===== src/rtl/alu_pkg.sv =====
// rtl/alu_pkg.sv - shared opcode and sequencer state constants for the ALU datapath
//
// Purpose: opcode values understood by the combinational ALU, the last legal
//          opcode, and the sequencer state encoding.
// Ports:   none (package)
package alu_pkg;

  typedef logic [3:0] opcode_t;

  localparam opcode_t OP_AND    = 4'd0;
  localparam opcode_t OP_OR     = 4'd1;
  localparam opcode_t OP_NEGATE = 4'd2;
  localparam opcode_t OP_NOT    = 4'd3;
  localparam opcode_t OP_ADD    = 4'd4;
  localparam opcode_t OP_SUB    = 4'd5;
  localparam opcode_t OP_MUL    = 4'd6;
  localparam opcode_t OP_DIV    = 4'd7;
  localparam opcode_t OP_SHR    = 4'd8;
  localparam opcode_t OP_SHRA   = 4'd9;
  localparam opcode_t OP_SHL    = 4'd10;
  localparam opcode_t OP_ROR    = 4'd11;
  localparam opcode_t OP_ROL    = 4'd12;
  localparam opcode_t OP_LAST   = OP_ROL;

  localparam logic [1:0] ST_IDLE = 2'd0;
  localparam logic [1:0] ST_EXEC = 2'd1;
  localparam logic [1:0] ST_RESP = 2'd2;

endpackage


===== src/rtl/alu_op_latency.sv =====
// rtl/alu_op_latency.sv - opcode legality and settle-count lookup
//
// Purpose: combinational decode of an opcode into a legal flag and the
//          number of settle cycles minus one, ready to load into the
//          sequencer's down-counter.
// Ports:
//   op     in  4       opcode
//   legal  out 1       opcode is 0..OP_LAST
//   cnt    out CNT_W   settle cycles - 1 (0 for illegal opcodes)
module alu_op_latency
  import alu_pkg::*;
#(
  parameter int BASIC_CYCLES = 1,
  parameter int MUL_CYCLES   = 4,
  parameter int DIV_CYCLES   = 8,
  parameter int CNT_W        = 4
) (
  input  logic [3:0]       op,
  output logic             legal,
  output logic [CNT_W-1:0] cnt
);

  localparam logic [CNT_W-1:0] BASIC_M1 = CNT_W'(BASIC_CYCLES - 1);
  localparam logic [CNT_W-1:0] MUL_M1   = CNT_W'(MUL_CYCLES - 1);
  localparam logic [CNT_W-1:0] DIV_M1   = CNT_W'(DIV_CYCLES - 1);

  always_comb begin
    legal = (op <= OP_LAST);
    cnt   = '0;
    if (op == OP_MUL) begin
      cnt = MUL_M1;
    end else if (op == OP_DIV) begin
      cnt = DIV_M1;
    end else if (op <= OP_LAST) begin
      cnt = BASIC_M1;
    end
  end

endmodule


===== src/rtl/alu_op_sequencer.sv =====
// rtl/alu_op_sequencer.sv - request/response sequencer driving the combinational ALU
//
// Purpose: accepts one operation at a time, holds the ALU inputs stable for
//          the opcode's settle time, captures the 64-bit result into the Z
//          register pair and offers it on a valid/ready response port.
// Ports:
//   clock      in  1   rising-edge clock
//   clear      in  1   asynchronous active-high reset
//   req_valid  in  1   request present
//   req_ready  out 1   sequencer idle, request will be taken
//   req_op     in  4   opcode
//   req_a      in  32  first operand (ALU A/Y)
//   req_b      in  32  second operand (ALU B)
//   alu_y      out 32  to ALU A/Y inputs
//   alu_b      out 32  to ALU B input
//   alu_op     out 4   to ALU op input
//   alu_c      in  64  ALU result
//   z_hi       out 32  captured result [63:32]
//   z_lo       out 32  captured result [31:0]
//   rsp_valid  out 1   result available
//   rsp_ready  in  1   consumer takes result
//   rsp_err    out 1   last request carried an illegal opcode
module alu_op_sequencer
  import alu_pkg::*;
#(
  parameter int BASIC_CYCLES = 1,
  parameter int MUL_CYCLES   = 4,
  parameter int DIV_CYCLES   = 8,
  parameter int CNT_W        = 4
) (
  input  logic        clock,
  input  logic        clear,
  input  logic        req_valid,
  output logic        req_ready,
  input  logic [3:0]  req_op,
  input  logic [31:0] req_a,
  input  logic [31:0] req_b,
  output logic [31:0] alu_y,
  output logic [31:0] alu_b,
  output logic [3:0]  alu_op,
  input  logic [63:0] alu_c,
  output logic [31:0] z_hi,
  output logic [31:0] z_lo,
  output logic        rsp_valid,
  input  logic        rsp_ready,
  output logic        rsp_err
);

  logic [1:0]       state;
  logic [CNT_W-1:0] cnt;
  logic             op_legal;
  logic [CNT_W-1:0] op_cnt;

  alu_op_latency #(
    .BASIC_CYCLES(BASIC_CYCLES),
    .MUL_CYCLES  (MUL_CYCLES),
    .DIV_CYCLES  (DIV_CYCLES),
    .CNT_W       (CNT_W)
  ) u_latency (
    .op   (req_op),
    .legal(op_legal),
    .cnt  (op_cnt)
  );

  // Handshake flags are pure state decodes so they fall to their reset
  // values the instant clear is asserted.
  assign req_ready = (state == ST_IDLE);
  assign rsp_valid = (state == ST_RESP);

  always_ff @(posedge clock or posedge clear) begin
    if (clear) begin
      state   <= ST_IDLE;
      cnt     <= '0;
      alu_y   <= '0;
      alu_b   <= '0;
      alu_op  <= '0;
      z_hi    <= '0;
      z_lo    <= '0;
      rsp_err <= 1'b0;
    end else begin
      case (state)
        ST_IDLE: begin
          if (req_valid) begin
            alu_y  <= req_a;
            alu_b  <= req_b;
            alu_op <= req_op;
            if (op_legal) begin
              cnt   <= op_cnt;
              state <= ST_EXEC;
            end else begin
              // Illegal opcodes skip the ALU entirely and answer at once.
              z_hi    <= '0;
              z_lo    <= '0;
              rsp_err <= 1'b1;
              state   <= ST_RESP;
            end
          end
        end

        ST_EXEC: begin
          if (cnt != '0) begin
            cnt <= cnt - 1'b1;
          end else begin
            // Only this edge looks at alu_c; the ALU has settled by now.
            z_hi    <= alu_c[63:32];
            z_lo    <= alu_c[31:0];
            rsp_err <= 1'b0;
            state   <= ST_RESP;
          end
        end

        ST_RESP: begin
          if (rsp_ready) begin
            state <= ST_IDLE;
          end
        end

        default: begin
          state <= ST_IDLE;
        end
      endcase
    end
  end

endmodule

===== config.mk =====
export PLATFORM = asap7
export DESIGN_NAME = alu_op_sequencer
export DESIGN_NICKNAME = d
export VERILOG_FILES = /design/src/rtl/alu_pkg.sv /design/src/rtl/alu_op_latency.sv /design/src/rtl/alu_op_sequencer.sv
export SDC_FILE = /design/constraint.sdc
export NUM_CORES = 1
export LEC_CHECK = 0
export ABC_AREA = 1
export BUFFER_PORTS_ARGS = -buffer_cell BUFx2_ASAP7_75t_R
export CORE_ASPECT_RATIO = 0.8
export CORE_MARGIN = 1
export CORE_UTILIZATION = 52
export CORNER = BC
export DETAILED_ROUTE_END_ITERATION = 6
export PLACE_DENSITY_LB_ADDON = 0.25
export SLEW_MARGIN = 20
export SYNTH_ARGS = -nofsm -noshare
export SYNTH_HDL_FRONTEND = slang
export SYNTH_HIERARCHICAL = 1
export SYNTH_MINIMUM_KEEP_SIZE = 0
export SYNTH_SLANG_ARGS = --single-unit

===== constraint.sdc =====
# times in ps, capacitances in fF
create_clock -name clock -period 390 [get_ports clock]
set_clock_uncertainty 15 [all_clocks]
set_input_delay 58.5 -clock clock [delete_from_list [all_inputs] [get_ports clock]]
set_output_delay 58.5 -clock clock [all_outputs]
set_load 2 [all_outputs]

==> key figures, run 1 <==
Route
  – Total wire length after detailed routing: about 2300 µm
  – DR vias: roughly 7,700
  – M4 WL: between 200 and 300 µm
  – WL M3: 1100 µm
  – Pre-Repair DR Iteration Count: 4
  – Wire length per cell: 1.86 µm
  – Drt first-iter violations: roughly 200
  – DRC Markers: 0
  – Final ANT Viol Nets: 0
  – Post-DR vias/cell: between 6 and 7
  – DRT M2 WL: between 700 and 800 µm

Worst setup path
  – Critical-path cell list: AND2x2 > BUFx3 > BUFx2
  – Setup crit start kind: flop
  – Slowest stage delay, CP: 58 ps
  – Crit path required time: approximately 320 ps
  – CP Data Arrival Time: around 270 ps
  – CP max-delay cell: DFFASRHQNx1
  – Max FO, Critical Path: 69
  – Crit end category: output port
  – Crit path kind: flop to output port

Logic synthesis
  – Adder-cell area share of the yosys netlist: 0%
  – Yosys cell types: 23
  – Synth warnings: 33
  – Synthesized area: about 99 µm²
  – Post-synthesis simple-gate area fraction: ~20%
  – Sequential share of the synthesized area: between 50% and 60%
  – Area contributors post-synth: DFFASRHQNx1 (53%), NAND3x1 (11%), OAI21x1 (8.4%)
  – XOR/XNOR Fraction of Synth Area: less than 1%
  – Synthesized area per cell: 0.152 µm²
  – Main combinational cell family by area after synthesis: simple AND/OR/NAND/NOR gates
  – Area share of the largest cell type after synthesis: a little over half
  – FF+latch count, synth: 139
  – Yosys top cell by area: DFFASRHQNx1
  – Post-synthesis compound-gate area fraction: between 10% and 20%
  – Gate Count Post-Synth: between 600 and 700

Place
  – Post-DP Area: between 100 and 150 µm²
  – Port bufs: 270
  – Hpwl dp: approximately 1600 µm
  – GPL Wtd Cong: between 0.5 and 0.6

Timing
  – Final min period: around 340 ps
  – Post-Route Setup TNS: 0 ps
  – FMAX: 2.94 GHz
  – Setup violators final: 0
  – Worst-Margin Slew: between 150 and 200 ps
  – Final Max Slew Viols: 0
  – Fin crit share: roughly 87%
  – Rel. slew slack: between 40% and 50%
  – Unrepaired setup endpoints after global routing: false
  – Hold Violations, Final: 0

Cells and area
  – Nets: roughly 1,300
  – Fraction of layout cells with a size suffix above 1: 36.7%
  – Layout area overhead: 37.2%
  – Most frequent cells in the layout: BUFx2 (361), INVx1 (145), DFFASRHQNx1 (139), TIEHIx1 (139)
  – Most common cell after layout, fill and taps aside: BUFx2
  – Diode count: 0
  – Final instance area: around 140 µm²
  – Final core occ: approximately 73%

CTS
  – Sink Count: between 100 and 150
  – H-Tree Depth: 4
  – Clock Latency Late Sink: slightly above 60 ps
  – Max clock buf depth: 2
  – Clock transition at path regs: 12 ps
  – Root buffer cell: BUFx4
  – Cts bufs inserted: 17
  – CTS tree: done

GRT
  – Vias in the first global route: around 7,200
  – Largest net degree at the start of global routing: 70
  – Gr ovfl total: 0
  – Global Route Usage Sum: between 10 and 15%
  – First-pass GRT wire length: 3560 µm

Floorplanning
  – Die height: between 10 and 15 µm
  – IO Count: 271
  – Die ar.: around 250 µm²
  – FP Rows: 45
  – Area of the core: 186 µm²
  – Initial Util: 53.0%
  – Die Wd: ~17 µm

Min path
  – Min-Delay Path Class: input pin to flop

Run status
  – Outcome: complete, no violations

Power
  – Maximum VDD drop: 8520 µV
  – Leak Pwr: 0.0615 µW
  – Power, Total: 2780 µW
  – PwrDens: approximately 20,000 mW/mm²

Run
  – Maxcap violations: 0
[critical path: cells and delay by family, from the launching register on]
family,cells,cell delay (ps)
buffers and inverters,2,80
AND/OR/NAND/NOR,1,25
flip-flops,1,58
[kinds of logic (layout without fill, tap and decap cells)]
group,after synthesis,in the layout
buf+inv,197,551
simple gates,165,165
other cells,2,140
flops,139,139
compound gates,147,147
xor+xnor,1,1
[state kept, by name, summed over array words and instances, names as in the netlist]
name,count
alu_y,32
state,2
alu_op,4
z_lo,32
cnt,4
alu_b,32
rsp_err,1
z_hi,32
[Yosys cell counts (all sizes together)]
master and count:
OA21 1, BUF 45, NOR3 1, AND3 68, AO21 71, DFFASRHQN 139
NAND2 18, OAI21 71, INV 152, AOI21 4, NOR2 5, TIELO 1
XOR2 1, TIEHI 1, NAND3 68, AND2 4, OR4 1
[final cells by class]
| cell class | instances | area, µm² |
|---|---|---|
| tie cells | 140 | 6.12 |
| inverters | 152 | 6.79 |
| clock buffers | 21 | 3.92 |
| well taps | 90 | 2.62 |
| fillers | 994 | 50.8 |
| flip-flops and latches | 139 | 52.7 |
| multi-input cells | 313 | 35.2 |
| repair buffers | 367 | 27.2 |
| clock inverters | 11 | 1.02 |
[power by group]
group          internal, µW  leakage [µW]  total [µW]  switching (µW)
Sequential              791        0.0154         908             117
Combinational           519        0.0417        1340             821
Clock                   295       0.00446         530             234
Total                  1610        0.0615        2780            1170
[through the flow]
stage | hold slack (ps) | std cells | setup slack [ps]
floorplan | 21.9 | 789 | 57.0
global placement | 23.1 | 1112 | 118
detailed placement | 23.1 | 1112 | 116
CTS | 0.205 | 1209 | 71.0
global route | 0.105 | 1233 | 50.1
finish | 2.36 | 1233 | 49.6
[metal layers]
layer  GRT usage (%)  vias up  part of all wire (%)
M1                 -     2868                     -
M2              24.3     4024                    32
M3              21.0      615                    48
M4              4.21      198                    12
M5              5.28        0                   7.3
M6                 0        0                     0
M7                 0        -                     0
[final timing paths]
path / start / endpoint / slack [ps] / cells after the start
setup reg to reg: state[0] / z_lo[23] / 93 / 6
max in group asynchronous: clear / z_hi[26] / 260 / 3
min in group asynchronous: clear / z_hi[3] / 10 / 2
hold reg to reg: z_lo[27] / z_lo[27] / 23 / 1
setup / recovery: state[0] / req_ready / 50 / 3
hold / removal: req_b[3] / alu_b[3] / 2 / 3
[timing repair]
action	4_1_cts	5_1_grt
hold buffers	65	24
setup buffers	0	0
gates resized for setup	0	0
endpoints found under the hold margin	65	24
Power figures use the tool's default switching activity.
==> run 2: changes to the inputs <==
- SETUP_SLACK_MARGIN: not set -> 15.0
- SYNTH_HIERARCHICAL: 1 -> not set
- SYNTH_MINIMUM_KEEP_SIZE: 0 -> not set
==> run 2 against run 1 <==
Net effect: sequential power rose by 7.8%; setup slack improved by 33 ps; die area is 1.8% higher; routed wire length down 1.2%; sequential cell count unchanged; global-route usage is 0.15 points lower; sequential share of layout area fell by 1.7 points; first-iteration DRC count fell by 6.0%; critical path type is now flop to flop; largest cell class unchanged; largest power group unchanged.
==> key figures, run 2 <==
CTS
  – Post-CTS setup buffers: 0 (unchanged)
  – CTS hold repair buffers: 132 (+100%)
  – Clock Latency Late Sink: 62 ps (about the same)
  – Root buffer cell: BUFx4
  – H-Tree Depth: 4 (unchanged)
  – CTS tree: done
  – Cts bufs inserted: 17 (unchanged)
  – Max clock buf depth: 2 (unchanged)
  – Sink Count: 139 (unchanged)
  – Post-CTS Resized: 0 (unchanged)
  – Clock transition at path regs: 13 ps (about the same)

Logic synthesis
  – Most used DFF post-synth: DFFASRHQNx1
  – Most frequent cell after synthesis: INVx1
  – Synth warnings: 1 (-97%)
  – Post-synthesis compound-gate area fraction: 22.2% (+7.0 points)
  – Yosys top cell by area: DFFASRHQNx1
  – Area contributors post-synth: DFFASRHQNx1 (52%), OAI21x1 (16%), NOR2x1 (6.9%)
  – FF+latch count, synth: 139 (unchanged)
  – Adder-cell area share of the yosys netlist: 0% (unchanged)
  – Synthesized area per cell: 0.143 µm² (-5.9%)
  – Sequential share of the synthesized area: 52.2% (-1.1 points)
  – Gate Count Post-Synth: 706 (+8.4%)
  – Area share of the largest cell type after synthesis: 52.2% (-1.1 points)
  – Post-synthesis simple-gate area fraction: 15.0% (-5.1 points)
  – Yosys cell types: 19 (-17%)
  – XOR/XNOR Fraction of Synth Area: 0% (-0.16 points)
  – Main combinational cell family by area after synthesis: compound AO/OA/AOI/OAI gates
  – Synthesized area: 101 µm² (+2.1%)
  – Synth cell count leaders: INVx1 (144), DFFASRHQNx1 (139), OAI21x1 (135)
  – Post-synth ARST share: 100% (unchanged)

Timing
  – Rel. slew slack: 30.2% (-11 points)
  – Hold Violations, Final: 0 (unchanged)
  – Fin crit share: 78.8% (-8.5 points)
  – Final min period: 307 ps (-33.1 ps)
  – Setup violators final: 0 (unchanged)
  – Unrepaired setup endpoints after global routing: false
  – Final Max Slew Viols: 0 (unchanged)
  – FMAX: 3.25 GHz (+11%)
  – Post-Route Setup TNS: 0 ps (unchanged)
  – Worst-Margin Slew: 223 ps (+36.7 ps)

GRT
  – First-pass GRT wire length: 3590 µm (+0.96%)
  – Gr ovfl total: 0 (unchanged)
  – Vias in the first global route: 7,539 (+5.0%)
  – Largest net degree at the start of global routing: 140 (+100%)
  – Global Route Usage Sum: 10.9% (-0.15 points)

Worst setup path
  – Max FO, Critical Path: 64 (-7.2%)
  – Crit path required time: 420 ps (+104 ps)
  – Register-to-register setup slack: 83 ps (-10 ps)
  – CP Data Arrival Time: 338 ps (+71 ps)
  – Crit end category: flop
  – Setup crit start kind: flop
  – Crit path kind: flop to flop

Power
  – Switching portion of total power: 43.9% (+1.7 points)
  – Logic pwr share: 50.6% (+2.4 points)
  – Seq pwr share: 32.2% (-0.5 points)
  – Switching power: 1330 µW (+14%)
  – Maximum VDD drop: 8300 µV (-2.6%)
  – P_int: 1710 µW (+6.3%)
  – Leak Pwr: 0.0650 µW (+5.6%)
  – PwrDens: 21,400 mW/mm² (+4.6%)
  – Share of power burned in the clock network: 17.2% (-1.9 points)

Cells and area
  – Nets: 1,368 (+8.1%)
  – Most common cell after layout, fill and taps aside: BUFx2
  – Layout area overhead: 40.7%
  – Diode count: 0 (unchanged)
  – Final instance area: 142 µm² (+4.7%)
  – Most frequent cells in the layout: BUFx2 (403), INVx1 (143), DFFASRHQNx1 (139), TIEHIx1 (139), OAI21x1 (135)
  – Fraction of layout cells with a size suffix above 1: 36.8% (+0.13 points)
  – Post-Layout Cell Count: 1,335 (+8.3%)

Route
  – Drt first-iter violations: 187 (-6.0%)
  – Pre-Repair DR Iteration Count: 3 (-1)
  – DRC Markers: 0 (unchanged)
  – Total wire length after detailed routing: 2270 µm (-1.2%)
  – Post-DR vias/cell: 5.93 (-5.0%)
  – Wire length per cell: 1.70 µm (-8.8%)
  – Final ANT Viol Nets: 0 (unchanged)
  – DR vias: 7,922 (+2.8%)

Place
  – Dpl cells: 1,168 (+5.0%)
  – Hpwl dp: 1550 µm (-3.8%)
  – GPL Wtd Cong: 0.557 (+0.13%)
  – Post-DP Area: 126 µm² (+1.6%)
  – Port bufs: 270 (unchanged)

Floorplanning
  – Die height: 14.5 µm (+0.89%)
  – Die Wd: 17.6 µm (+0.91%)
  – FP Rows: 45 (unchanged)
  – Area of the core: 188 µm² (+1.1%)
  – IO Count: 271 (unchanged)
  – Die ar.: 254 µm² (+1.8%)
  – Initial Util: 53.6% (+0.53 points)

Min path
  – Min-Delay Path Class: input pin to flop

Run
  – Maxcap violations: 0 (unchanged)

Run status
  – Outcome: complete, no violations
==> run 2: stage by stage <==
stage	hold WS, ps	total power, µW	setup slack [ps]	utilization [%]
5_1_grt	0.539	3150	84.5	75.4
3_5_place_dp	26.4	2490	123	67.0
4_1_cts	0.706	3040	120	75.0
3_3_place_gp	26.5	2480	126	67.0
6_report	5.10	3040	82.7	75.4
2_1_floorplan	23.1	2170	57.0	-
==> run 2: area by class of cell <==
| cell class | instances | area (µm²) |
|---|---|---|
| clock buffer | 18 | 3.54 |
| clock inverter | 14 | 1.97 |
| fill | 933 | 46.3 |
| inverter | 147 | 6.53 |
| multi-input combinational | 375 | 37.6 |
| sequential | 139 | 52.7 |
| tap | 90 | 2.62 |
| tie | 139 | 6.08 |
| timing repair buffer | 413 | 31.0 |
==> run 2: cell families (layout without fill, tap and decap cells) <==
| family | after synthesis | in the layout |
|---|---|---|
| AO/OA/AOI/OAI | 209 | 209 |
| flip-flops | 139 | 139 |
| AND/OR/NAND/NOR | 166 | 166 |
| other | 1 | 139 |
| buffers and inverters | 191 | 592 |
==> run 2: power by group through the flow <==
stage,registers [µW],logic (µW),clock network [µW]
2_1_floorplan,976,1190,0
3_3_place_gp,986,1490,0
3_5_place_dp,989,1500,0
4_1_cts,980,1530,527
5_1_grt,992,1610,546
6_report,979,1540,522
==> run 2: path summary, 6_finish.rpt <==
| check | start | end | cells past startpoint |
|---|---|---|---|
| setup / recovery | state[1] | z_hi[5] | 6 |
| hold / removal | req_a[14] | alu_y[14] | 3 |
| setup reg to reg | state[1] | z_hi[5] | 6 |
| hold reg to reg | cnt[3] | cnt[3] | 1 |
| max in group asynchronous | clear | z_hi[20] | 5 |
| min in group asynchronous | clear | alu_y[10] | 4 |
==> run 2: worst max-delay path, stage by stage, from the launching register on <==
cell	delay, ps
DFFASRHQNx1	61
NAND2x2	26
NOR2x2	39
AOI21x1	23
BUFx6f	26
OAI21x1	20
OAI21x1	9
==> run 2: routing by layer <==
metal | share of wire, % | global-route usage [%] | vias to the layer above | wire length, µm
M5 | 7.2 | 4.68 | 0 | 164
M2 | 33 | 23.4 | 4107 | 743
M4 | 12 | 4.31 | 183 | 269
M1 | - | - | 3065 | -
M3 | 48 | 21.5 | 567 | 1090
M6 | 0 | 0 | 0 | 0
M7 | 0 | 0 | - | 0
==> run 3: changes to the inputs <==
- clock period: 390 -> 290 ps (I/O delays scaled with it)
==> run 3 against run 2 <==
Net effect: the run now ends with negative hold slack unresolved; clock-buffer cell count is 4 higher; worst hold slack worse by 9.9 ps; non-clock buffer count is 150 higher; critical endpoint is now z_lo[23].
==> key figures, run 3 (synthesis results as in run 2) <==
Run status
  – Outcome: finished with violations
  – Failing checks: negative hold slack

GRT
  – Vias in the first global route: 8,425 (+12%)
  – Gr ovfl total: 0 (unchanged)
  – Largest net degree at the start of global routing: 63 (-55%)
  – Global Route Usage Sum: 12.5% (+1.6 points)
  – First-pass GRT wire length: 4080 µm (+14%)

CTS
  – Clock Latency Late Sink: 62 ps (about the same)
  – CTS tree: done
  – Cts bufs inserted: 17 (unchanged)
  – H-Tree Depth: 4 (unchanged)
  – Root buffer cell: BUFx4
  – Max clock buf depth: 2 (unchanged)
  – Sink Count: 139 (unchanged)
  – Post-CTS Resized: 0 (unchanged)
  – Clock transition at path regs: 14 ps (about the same)

Power
  – Switching portion of total power: 43.4% (-0.47 points)
  – Leak Pwr: 0.0718 µW (+11%)
  – PwrDens: 27,700 mW/mm² (+29%)
  – Switching power: 1840 µW (+38%)
  – Logic pwr share: 51.0% (+0.4 points)
  – Share of power burned in the clock network: 17.7% (+0.5 points)
  – Maximum VDD drop: 12,500 µV (+51%)
  – P_int: 2390 µW (+40%)
  – Seq pwr share: 31.2% (-1.0 points)

Worst setup path
  – Crit path from: state[1]
  – FF-to-FF Start: state[1]
  – Crit path kind: flop to flop
  – Top cell by count, worst path: OAI21x1
  – CP max-delay cell: DFFASRHQNx1
  – Register-to-register setup slack: 33 ps (-49 ps)
  – Crit path max-delay family: flip-flops
  – Worst R2R Path Depth: 6 (unchanged)
  – Crit end category: flop
  – RR Endpoint: z_lo[23]
  – CP bufs+invs: 1 (unchanged)
  – CP Data Arrival Time: 287 ps (-50 ps)
  – Crit path required time: 321 ps (-100 ps)
  – Slowest stage delay, CP: 61 ps (about the same)
  – Max FO, Critical Path: 42 (-34%)
  – Critical-path cell list: NAND2x2 > NOR2x2 > AOI21x1 > BUFx6f > OAI21x1 > OAI21x1
  – Setup crit start kind: flop

Floorplanning
  – Die height: 14.5 µm (unchanged)
  – Initial Util: 53.6% (unchanged)
  – Die ar.: 254 µm² (unchanged)
  – FP Rows: 45 (unchanged)
  – IO Count: 271 (unchanged)
  – Die Wd: 17.6 µm (unchanged)
  – Area of the core: 188 µm² (unchanged)

Route
  – DRC Markers: 0 (unchanged)
  – Post-DR vias/cell: 5.98 (+0.80%)
  – Pre-Repair DR Iteration Count: 4 (+1)
  – Wire length per cell: 1.80 µm (+6.1%)
  – Total wire length after detailed routing: 2680 µm (+18%)
  – DR vias: 8,883 (+12%)
  – Drt first-iter violations: 139 (-26%)
  – Final ANT Viol Nets: 0 (unchanged)

Timing
  – Final Max Slew Viols: 0 (unchanged)
  – Setup violators final: 0 (unchanged)
  – FMAX: 3.90 GHz (+20%)
  – Fin Hold WS: -4.79 ps (-9.89 ps)
  – Fin crit share: 88.5% (+9.7 points)
  – Final min period: 257 ps (-50.7 ps)
  – Final worst setup slack: 33.4 ps (-49.3 ps)
  – Post-Route Setup TNS: 0 ps (unchanged)
  – Hold Violations, Final: 5 (+5)
  – Worst-Margin Slew: 152 ps (-71.9 ps)
  – Unrepaired setup endpoints after global routing: false
  – Rel. slew slack: 52.6% (+22 points)

Cells and area
  – Nets: 1,518 (+11%)
  – Most common cell after layout, fill and taps aside: BUFx2
  – Layout area overhead: 51.3%
  – Diode count: 0 (unchanged)
  – Most frequent cells in the layout: BUFx2 (548), INVx1 (143), DFFASRHQNx1 (139), TIEHIx1 (139), OAI21x1 (135)
  – Fraction of layout cells with a size suffix above 1: 43.6% (+6.8 points)
  – Fillers: 783 (-16%)

Run
  – Maxcap violations: 0 (unchanged)

Place
  – Hpwl dp: 1660 µm (+7.0%)
  – Port bufs: 270 (unchanged)
  – DP Worst Slack: 49.0 ps (-74.2 ps)
  – GPL Wtd Cong: 0.567 (+1.7%)

Min path
  – Min-Delay Path Class: input pin to asynchronous set/reset pin
## run 3: worst min-delay path: stages
cell and delay (ps):
BUFx2 10, BUFx2 14, INVx3 32
## run 3: stage by stage
stage | std cells | util [%] | area [µm²] | power [µW]
2_1_floorplan | 844 | - | 107 | 2910
3_3_place_gp | 1177 | 67.5 | 127 | 3360
3_5_place_dp | 1177 | 67.5 | 127 | 3380
4_1_cts | 1453 | 79.8 | 150 | 4190
5_1_grt | 1485 | 81.0 | 153 | 4360
6_report | 1485 | 81.0 | 153 | 4230
## run 3: power by group through the flow
stage / Combinational [µW] / Clock (µW) / Sequential, µW
2_1_floorplan: 1600 / 0 / 1310
3_3_place_gp: 2040 / 0 / 1330
3_5_place_dp: 2050 / 0 / 1330
4_1_cts: 2130 / 749 / 1320
5_1_grt: 2250 / 775 / 1340
6_report: 2160 / 749 / 1320
## run 3: layout make-up
type | instances | area (µm²) | area share, %
Sequential cell | 139 | 52.7 | 34.5
Timing Repair Buffer | 563 | 41.7 | 27.3
Multi-Input combinational cell | 375 | 37.6 | 24.6
Inverter | 147 | 6.53 | 4.28
Tie cell | 139 | 6.08 | 3.98
Clock buffer | 22 | 4.21 | 2.76
Tap cell | 90 | 2.62 | 1.72
Clock inverter | 10 | 1.20 | 0.783
## run 3: per-layer routing
layer | wire [µm] | up-vias | track usage, %
M5 | 196 | 2 | 5.67
M7 | 0 | - | 0
M3 | 1400 | 680 | 26.5
M6 | 0 | 0 | 0
M1 | - | 3365 | -
M2 | 791 | 4617 | 24.6
M4 | 293 | 219 | 4.29
## run 3: worst max path at each step
stage                           to  cells after the start
after global placement     z_hi[3]                      6
final                     z_lo[23]                      6
after global routing       z_hi[0]                      6
after floorplan            z_hi[0]                      7
after detailed placement   z_hi[3]                      6
after CTS                  z_hi[3]                      6
## run 3: timing repair
action                                  in CTS  in global routing
endpoints found under the hold margin      176                 44
endpoints found under the setup margin       0                  0
hold buffers                               244                 32
setup buffers                                0                  0
